<file path="config.mk">
export PLATFORM = asap7
export DESIGN_NAME = inv_shift_mix
export DESIGN_NICKNAME = d
export VERILOG_FILES = /design/src/rtl/inv_shift_mix.sv
export SDC_FILE = /design/constraint.sdc
export NUM_CORES = 1
export LEC_CHECK = 0
export BUFFER_PORTS_ARGS = -buffer_cell BUFx2_ASAP7_75t_R
export CORE_MARGIN = 0.75
export CORE_UTILIZATION = 61
export CORNER = WC
export CTS_BUF_LIST = BUFx2_ASAP7_75t_R
export CTS_CLUSTER_DIAMETER = 25
export CTS_CLUSTER_SIZE = 40
export DETAILED_ROUTE_END_ITERATION = 8
export GPL_ROUTABILITY_DRIVEN = 0
export PLACE_DENSITY = 0.88
export SYNTH_ARGS = -nofsm -noshare
export SYNTH_HDL_FRONTEND = slang
export SYNTH_SLANG_ARGS = --single-unit
</file>
<file path="constraint.sdc">
# times in ps, capacitances in fF
create_clock -name clk -period 610 [get_ports clk]
set_clock_uncertainty 20 [all_clocks]
set_input_delay 152.5 -clock clk [delete_from_list [all_inputs] [get_ports clk]]
set_output_delay 152.5 -clock clk [all_outputs]
set_load 2 [all_outputs]
</file>
<file path="src/rtl/inv_shift_mix.sv">
// InvShiftRows followed by an optional InvMixColumns on a 128-bit AES state.
// Two-stage valid/ready pipeline with one state per cycle at full throughput.
module inv_shift_mix (
   input  logic         clk,
   input  logic         rst_n,
   input  logic         in_valid,
   output logic         in_ready,
   input  logic [127:0] in_data,
   input  logic         in_skip_mix,
   output logic         out_valid,
   input  logic         out_ready,
   output logic [127:0] out_data,
   output logic         busy
);

   function automatic logic [7:0] xtime(input logic [7:0] a);
      return {a[6:0], 1'b0} ^ (a[7] ? 8'h1b : 8'h00);
   endfunction

   function automatic logic [7:0] mul_9(input logic [7:0] a);
      return xtime(xtime(xtime(a))) ^ a;
   endfunction

   function automatic logic [7:0] mul_b(input logic [7:0] a);
      return xtime(xtime(xtime(a))) ^ xtime(a) ^ a;
   endfunction

   function automatic logic [7:0] mul_d(input logic [7:0] a);
      return xtime(xtime(xtime(a))) ^ xtime(xtime(a)) ^ a;
   endfunction

   function automatic logic [7:0] mul_e(input logic [7:0] a);
      return xtime(xtime(xtime(a))) ^ xtime(xtime(a)) ^ xtime(a);
   endfunction

   logic [127:0] shifted;
   logic [127:0] mixed;
   logic [127:0] s1_data_reg;
   logic         s1_skip_reg;
   logic         s1_valid_reg;
   logic [127:0] s2_data_reg;
   logic [127:0] s2_data_next;
   logic         s2_valid_reg;
   logic         s1_adv;
   logic         s2_adv;

   genvar gi;

   // Output byte (r,c) takes input byte (r,(c-r) mod 4); pure wiring.
   generate
      for (gi = 0; gi < 16; gi++) begin : g_shift
         localparam int R   = gi % 4;
         localparam int C   = gi / 4;
         localparam int SRC = R + 4 * ((C - R + 4) % 4);
         assign shifted[127-8*gi -: 8] = in_data[127-8*SRC -: 8];
      end
   endgenerate

   generate
      for (gi = 0; gi < 4; gi++) begin : g_mix
         logic [7:0] a0, a1, a2, a3;
         assign a0 = s1_data_reg[127-32*gi -: 8];
         assign a1 = s1_data_reg[119-32*gi -: 8];
         assign a2 = s1_data_reg[111-32*gi -: 8];
         assign a3 = s1_data_reg[103-32*gi -: 8];
         assign mixed[127-32*gi -: 32] = {
            mul_e(a0) ^ mul_b(a1) ^ mul_d(a2) ^ mul_9(a3),
            mul_9(a0) ^ mul_e(a1) ^ mul_b(a2) ^ mul_d(a3),
            mul_d(a0) ^ mul_9(a1) ^ mul_e(a2) ^ mul_b(a3),
            mul_b(a0) ^ mul_d(a1) ^ mul_9(a2) ^ mul_e(a3)};
      end
   endgenerate

   assign s2_data_next = s1_skip_reg ? s1_data_reg : mixed;

   assign s2_adv   = !s2_valid_reg || out_ready;
   assign s1_adv   = !s1_valid_reg || s2_adv;
   assign in_ready = s1_adv;

   always_ff @(posedge clk or negedge rst_n) begin
      if (!rst_n) begin
         s1_data_reg  <= '0;
         s1_skip_reg  <= 1'b0;
         s1_valid_reg <= 1'b0;
      end else if (s1_adv) begin
         s1_data_reg  <= shifted;
         s1_skip_reg  <= in_skip_mix;
         s1_valid_reg <= in_valid;
      end
   end

   always_ff @(posedge clk or negedge rst_n) begin
      if (!rst_n) begin
         s2_data_reg  <= '0;
         s2_valid_reg <= 1'b0;
      end else if (s2_adv) begin
         s2_data_reg  <= s2_data_next;
         s2_valid_reg <= s1_valid_reg;
      end
   end

   assign out_valid = s2_valid_reg;
   assign out_data  = s2_data_reg;
   assign busy      = s1_valid_reg | s2_valid_reg;

endmodule

</file>
==> metrics.sh, run 1 <==
TIMING.CRITICAL_PATH.CELLS='BUFx2 > BUFx3 > NAND2x1 > BUFx3'
FINAL-MAX-SLEW-VIOLATION-COUNT=0
POST-ROUTE-CELL-AREA_UM2=386.1
FILLERINSTANCES=2016
CHIPHEIGHT_UM=24.53
POST-ROUTE-PERIOD-UTIL=0.9992
HOLD_VIOLATIONS=0
VIASPERCELL=7.253
YOSYS.AREA_SHARE.SIMPLE=0.05570
NUMPLACEDINSTANCES=2742
PLACEMENTROWS=85
DESIGN.CORE.AREA_UM2=527.9
FINAL.MIN_CLOCK_PERIOD_PS=609.5
PLACEMENT.IO_BUFFERS=263
STATUS='finished clean'
CRITICAL-PATH-MAX-STAGE-DELAY_PS=129
CLOCK_TREE.BUFFER_DEPTH=3
DR.FIRST_ITER.DRC_COUNT=532
CTS_HTREE_LEVELS=1
FIRST_PASS_GRT_WIRE_LENGTH_MM=12.17
R2R_START='s1_data_reg[13]'
CLOCK.FMAX_MHz=1641
MIN_PATH_TYPE='input pin to flip-flop'
CLK_TRANSITION_REPORTED_PATHS_PS=195
WORST_REG_TO_REG_SETUP_SLACK_PS=11
CRIT-REG2REG-CAPTURE='out_data[28]'
SETUP_VIOLATIONS=0
CRITICALPATHCATEGORY='flip-flop to output port'
DP_HPWL_MM=5.784
FINAL_CORE_UTIL=0.7313
AVGSYNTHCELLAREA_UM2=0.1533
SYNTH_COMPOUND_AREA_FRAC=0.1325
YOSYS_WARNINGS=1
INSERTEDDIODECOUNT=0
SYN-INSTANCE-COUNT=2111
DESIGN.PORTCOUNT=264
GRT-OVFL-TOTAL=0
GRT_SETUP_UNREPAIRED='true'
PATH_DELAY_FAMILY='flip-flops'
DPL-INSTANCE-AREA_UM2=353.6
SYNTH_SEQUENTIAL_AREA_RATIO=0.3035
WORST_HOLD_STARTPOINT='in_data[18]'
GRT_USAGE=0.1602
WORSTPATHMAXFANOUT=3
YOSYS_REGISTER_BITS=259
MIN_DELAY_PATH_DEPTH=6
ROUTE.ANTENNA.REMAINING_NETS=0
MAXCAPVIOLATIONS=0
NUMCLOCKSINKS=259
FINAL_CELL_COUNT_WITHOUT_FILLERS=3167
DRTPASS1ITERATIONS=5
DIE_W_UM=24.53
WORSTREGTOREGCELLS=8
NET_COUNT_OF_THE_FINISHED_LAYOUT=3130
VDD_IR_DROP_MAX_V=0.002569
CELL_VARIETY_AFTER_SYNTH=23
START_KIND='flip-flop'
CLOCK_TREE_FROM_TRITONCTS='built'
VIA_COUNT=22970
CP_DATA_REQUIRED_TIME_PS=438
CRITPATHMOSTFREQUENTCELL='BUFx3_ASAP7_75t_R'
POSTROUTEWIRELENGTH_MM=8.282
GRT_START_MAX_NET_PINS=92
MAPPEDNETLISTAREA_UM2=323.5
WORST_HOLD_PATH.ENDPOINT='s1_data_reg[114]'
WORST_PIN_SLEW_PS=237.9
POWER.DENSITY_nW_PER_UM2=7904
POST_DRT_WL_PER_CELL_UM=2.615
SYNTH_COMB_AREA_LEADER='XOR/XNOR gates'
MOST-COMMON-LAYOUT-CELLS='760 x BUFx2_ASAP7_75t_R, 641 x XNOR2x2_ASAP7_75t_R, 277 x AO21x1_ASAP7_75t_R'
CP_DATA_ARRIVAL_TIME_PS=437
GRT_PASS1_VIAS=21040
REMAINING_DRC_ERRORS=0
MOSTFREQUENTLAYOUTCELL='BUFx2_ASAP7_75t_R'
CRITPATHBUFINV=3
CLKLATENCYLATEPIN_PS=191
CLK_ROOT_BUFFER_CELL='BUFx2_ASAP7_75t_R'
WORST_SETUP_PATH_END_KIND='output port'
XOR_AND_XNOR_FRACTION_OF_THE_MAPPED_NETLIST_AREA=0.4405
DIE_AREA_UM2=601.7
SYN_TO_FINAL_GROWTH_PCT=19.35
POWER.LEAKAGE_uW=3.586
SYNTH_FA_HA_AREA_FRAC=0
WORST_PATH_MAX_DELAY_CELL='DFFASRHQNx1_ASAP7_75t_R'
WORST_SLEW_MARGIN_REL=0.2565
CTS_MADE_BUFFERS=10
START_UTIL=0.6128
FINAL.SETUP.TNS_PS=0
POST_ROUTE_CELLS_DRIVE_ABOVE_1_SHARE=0.5475
[worst max-delay path by stage]
stage,from,depth (start not counted),slack (ps),end
6_report,out_valid,4,0.5,busy
5_1_grt,out_valid,4,-33,in_ready
4_1_cts,out_valid,4,-19,in_ready
3_5_place_dp,s1_data_reg[31],8,37,out_data[28]
3_3_place_gp,s1_data_reg[39],8,51,out_data[61]
2_1_floorplan,out_ready,6,17,in_ready
[cell usage after synthesis]
library cell               n  area share
OR2x2_ASAP7_75t_R          2     0.00054
AO221x1_ASAP7_75t_R        7      0.0032
TIEHIx1_ASAP7_75t_R        1     0.00014
BUFx6f_ASAP7_75t_R        12      0.0054
NOR2x1_ASAP7_75t_R        83       0.022
BUFx4f_ASAP7_75t_R        17      0.0061
AOI21x1_ASAP7_75t_R       15      0.0054
BUFx12f_ASAP7_75t_R        1     0.00081
XNOR2x1_ASAP7_75t_R      139       0.075
XOR2x2_ASAP7_75t_R        96       0.048
NAND2x1_ASAP7_75t_R       89       0.024
AO21x2_ASAP7_75t_R         7      0.0022
OAI21x1_ASAP7_75t_R       67       0.024
AND2x2_ASAP7_75t_R        25      0.0068
BUFx2_ASAP7_75t_R        113       0.025
AO21x1_ASAP7_75t_R       277       0.075
OA211x2_ASAP7_75t_R       63       0.023
BUFx3_ASAP7_75t_R         29      0.0078
INVx2_ASAP7_75t_R          4     0.00072
DFFASRHQNx1_ASAP7_75t_R  259        0.30
INVx1_ASAP7_75t_R        157       0.021
XNOR2x2_ASAP7_75t_R      641        0.32
AND3x1_ASAP7_75t_R         7      0.0019
[layer usage]
| layer | share of wire | vias to the layer above | GRT usage | wire, um |
|---|---|---|---|---|
| M1 | - | 7819 | - | - |
| M2 | 0.29 | 12790 | 0.3388 | 2408 |
| M3 | 0.55 | 2108 | 0.3680 | 4557 |
| M4 | 0.12 | 251 | 0.03046 | 1034 |
| M5 | 0.034 | 4 | 0.03582 | 281 |
| M6 | 0 | 0 | 0 | 0 |
| M7 | 0 | - | 0 | 0 |
[worst register-to-register path, stage by stage, from the launching register on]
cell,delay (ps)
DFFASRHQNx1_ASAP7_75t_R,172
XNOR2x1_ASAP7_75t_R,73
XNOR2x2_ASAP7_75t_R,74
XNOR2x2_ASAP7_75t_R,55
XOR2x2_ASAP7_75t_R,50
XNOR2x1_ASAP7_75t_R,36
XNOR2x1_ASAP7_75t_R,33
AO221x1_ASAP7_75t_R,49
INVx2_ASAP7_75t_R,13
[report_power, final]
| part | switching, uW | internal (uW) |
|---|---|---|
| Sequential | 97.4 | 544 |
| Combinational | 937 | 1330 |
| Clock | 117 | 19.2 |
[stage by stage]
step	setup WS [ps]	total power (uW)	hold slack [ps]
floorplan	16.57	2504	59.04
global placement	50.88	2787	62.13
detailed placement	36.97	2828	62.47
CTS	-18.53	3007	0.06728
global route	-32.62	3136	0.4579
finish	0.5071	3052	17.63
[cell type report]
type | instances | area, um^2 | share of cell area
Tap cell | 170 | 4.957 | 0.01284
Inverter | 161 | 7.217 | 0.01869
Clock buffer | 11 | 0.8019 | 0.002077
Timing Repair Buffer | 788 | 59.71 | 0.1546
Tie cell | 259 | 11.33 | 0.02934
Sequential cell | 259 | 98.18 | 0.2543
Multi-Input combinational cell | 1518 | 203.5 | 0.5270
Clock inverter | 1 | 0.4374 | 0.001133
[timing repair]
action                     4_1_cts  5_1_grt
setup endpoints to repair        2       15
pin swaps                        1        1
hold endpoints to repair       193       40
hold buffers                   349       37
setup buffers                    6       20
[logic make-up (layout without fill, tap and decap cells)]
family / Yosys count / after routing
DFF: 259 / 259
other: 1 / 259
xor gates and xnor gates: 876 / 876
AOI/OAI and AO/OA: 436 / 436
buffers and inverters: 333 / 961
and+or+nand+nor: 206 / 206
Power figures use the tool's default switching activity.
==> run 2, diff against run 1 <==
--- a/config.mk
+++ b/config.mk
@@ -15,6 +15,7 @@
 export DETAILED_ROUTE_END_ITERATION = 8
 export GPL_ROUTABILITY_DRIVEN = 0
 export PLACE_DENSITY = 0.88
+export SETUP_SLACK_MARGIN = 40.0
 export SYNTH_ARGS = -nofsm -noshare
 export SYNTH_HDL_FRONTEND = slang
 export SYNTH_SLANG_ARGS = --single-unit
==> run 2 against run 1 <==
The flow now finishes with violations (negative setup slack); largest cell class unchanged; sequential share of layout area shrank 1.0 points; sequential cell count stayed put; largest power group unchanged; via count up 7.2%; final cell count rose by 6.2%; global-route usage is 0.33 points higher; maximum frequency decreased by 1.6%; clock-buffer cell count did not move; critical path depth did not move; non-clock buffer count increased by 196.
==> metrics.sh, run 2 (synthesis results as in run 1) <==
POWER.LEAKAGE_uW=3.833
CLOCK_TREE.BUFFER_DEPTH=3
ROUTE.ANTENNA.REMAINING_NETS=0
DP_HPWL_MM=5.740
FINAL_CELL_COUNT_WITHOUT_FILLERS=3363
WL_M4_MM=1.273
VIASPERCELL=7.324
WORST_REG_TO_REG_SETUP_SLACK_PS=15
CTS_HTREE_LEVELS=1
MIN_DELAY_PATH_DEPTH=5
POST_DRT_WL_PER_CELL_UM=2.717
CRITICALPATHCATEGORY='flip-flop to output port'
MOSTFREQUENTLAYOUTCELL='BUFx2_ASAP7_75t_R'
POSTROUTEWIRELENGTH_MM=9.136
CRIT_PATH_START='out_valid'
SYN_TO_FINAL_GROWTH_PCT=24.46
WORST_HOLD_STARTPOINT='in_data[18]'
FAILED_CHECKS='negative setup slack'
GRT_PASS1_VIAS=21570
M2WIRELENGTH_MM=2.453
DIE_AREA_UM2=601.7
POST_ROUTE_CELLS_DRIVE_ABOVE_1_SHARE=0.5788
POST-ROUTE-PERIOD-UTIL=1.015
WORST_HOLD_PATH.ENDPOINT='s1_data_reg[114]'
DR.FIRST_ITER.DRC_COUNT=532
DIE_W_UM=24.53
START_KIND='flip-flop'
CLK_ROOT_BUFFER_CELL='BUFx2_ASAP7_75t_R'
CRITICAL-PATH-MAX-STAGE-DELAY_PS=137
WORSTPATHMAXFANOUT=2
STATUS='finished, violations left'
POST-ROUTE-WORST-SETUP-SLACK_PS=-9.288
FINAL-MAX-SLEW-VIOLATION-COUNT=0
FINAL_CORE_UTIL=0.7627
GRT_USAGE=0.1635
CP_DATA_ARRIVAL_TIME_PS=447
CRIT-REG2REG-CAPTURE='out_data[84]'
FINALHOLDWORSTSLACK_PS=13.65
NUMPLACEDINSTANCES=2733
GRT-OVFL-TOTAL=0
GRT_SETUP_UNREPAIRED='true'
SETUP_VIOLATIONS=1
WORSTREGTOREGCELLS=9
WORST_SLEW_MARGIN_REL=0.2308
CHIPHEIGHT_UM=24.53
TIMING.CRITICAL_PATH.CELLS='OR2x6 > NOR2x2 > INVx6 > BUFx6f'
DESIGN.PORTCOUNT=264
WORST_PATH_MAX_DELAY_CELL='DFFASRHQNx1_ASAP7_75t_R'
CLK_TRANSITION_REPORTED_PATHS_PS=195
FINAL.SETUP.TNS_PS=-9.288
MAXCAPVIOLATIONS=0
POWER.DENSITY_nW_PER_UM2=7965
VDD_IR_DROP_MAX_V=0.003146
FIRST_PASS_GRT_WIRE_LENGTH_MM=12.38
NUMCLOCKSINKS=259
CLOCK_TREE_FROM_TRITONCTS='built'
PLACEMENTROWS=85
MOST-COMMON-LAYOUT-CELLS='856 x BUFx2_ASAP7_75t_R, 641 x XNOR2x2_ASAP7_75t_R, 277 x AO21x1_ASAP7_75t_R'
CLKLATENCYLATEPIN_PS=193
NET_COUNT_OF_THE_FINISHED_LAYOUT=3326
CP_DATA_REQUIRED_TIME_PS=438
CLOCK.FMAX_MHz=1615
VIA_COUNT=24630
START_UTIL=0.6128
PRECTSSETUPSLACK_PS=33.68
DETAILROUTE.WIRELENGTH.M3_MM=5.062
FILLERINSTANCES=1761
HOLD_VIOLATIONS=0
DESIGN.CORE.AREA_UM2=527.9
MIN_PATH_TYPE='input pin to flip-flop'
DRTPASS1ITERATIONS=4
REMAINING_DRC_ERRORS=0
GRT_START_MAX_NET_PINS=82
FINAL.MIN_CLOCK_PERIOD_PS=619.3
WORST_SETUP_PATH_END_KIND='output port'
INSERTEDDIODECOUNT=0
CTS_MADE_BUFFERS=10
WORST_PIN_SLEW_PS=246.2
R2R_START='s1_data_reg[71]'
PLACEMENT.IO_BUFFERS=263
-- run 2: changes by cell type in the layout (fill, tap and decap cells not counted), moves of 2 or more --
cell | before | now
INVx2_ASAP7_75t_R | 4 | 15
BUFx3_ASAP7_75t_R | 13 | 100
BUFx10_ASAP7_75t_R | 0 | 2
BUFx2_ASAP7_75t_R | 760 | 856
BUFx6f_ASAP7_75t_R | 17 | 28
INVx1_ASAP7_75t_R | 155 | 144
-- run 2: layer usage --
metal,share of wire,GRT usage
M2,0.27,0.3386
M3,0.55,0.3830
M4,0.14,0.03053
M5,0.037,0.03482
M6,0.00033,0
M7,0.00066,0
-- run 2: metrics by stage --
stage	total power [uW]	instance area (um^2)
6_report	3207	402.7
5_1_grt	3283	402.7
4_1_cts	3022	385.9
3_5_place_dp	2825	352.9
3_3_place_gp	2787	352.9
2_1_floorplan	2505	334.9
-- run 2: critical path, delay by kind of cell, from the launching register on --
family / cells / cell delay, ps
simple gates: 2 / 76
flops: 1 / 137
buf+inv: 2 / 44
-- run 2: worst max-delay path by stage --
stage	cells past startpoint	endpoint	slack (ps)
2_1_floorplan	6	in_ready	47
3_3_place_gp	8	out_data[28]	47
3_5_place_dp	8	out_data[19]	34
4_1_cts	4	in_ready	-14
5_1_grt	4	in_ready	-35
6_report	4	in_ready	-9
-- run 2: report_power, final --
group / internal [uW] / switching [uW]
combinational: 1430 / 1010
clock: 19.1 / 119
sequential: 545 / 80.7
total: 2000 / 1210
-- run 2: repair_timing --
item / in CTS / in global routing
endpoints found under the setup margin: 60 / 170
hold endpoints to repair: 188 / 50
hold buffers: 341 / 36
pin swaps: 11 / 80
setup buffers: 74 / 167
-- run 2: layout make-up --
class,instances,area (um^2),area share
Tie cell,259,11.33,0.02813
Sequential cell,259,98.18,0.2438
Inverter,161,7.377,0.01832
Clock inverter,1,0.4374,0.001086
Timing Repair Buffer,984,76.01,0.1888
Tap cell,170,4.957,0.01231
Multi-Input combinational cell,1518,203.6,0.5056
Clock buffer,11,0.8019,0.001992
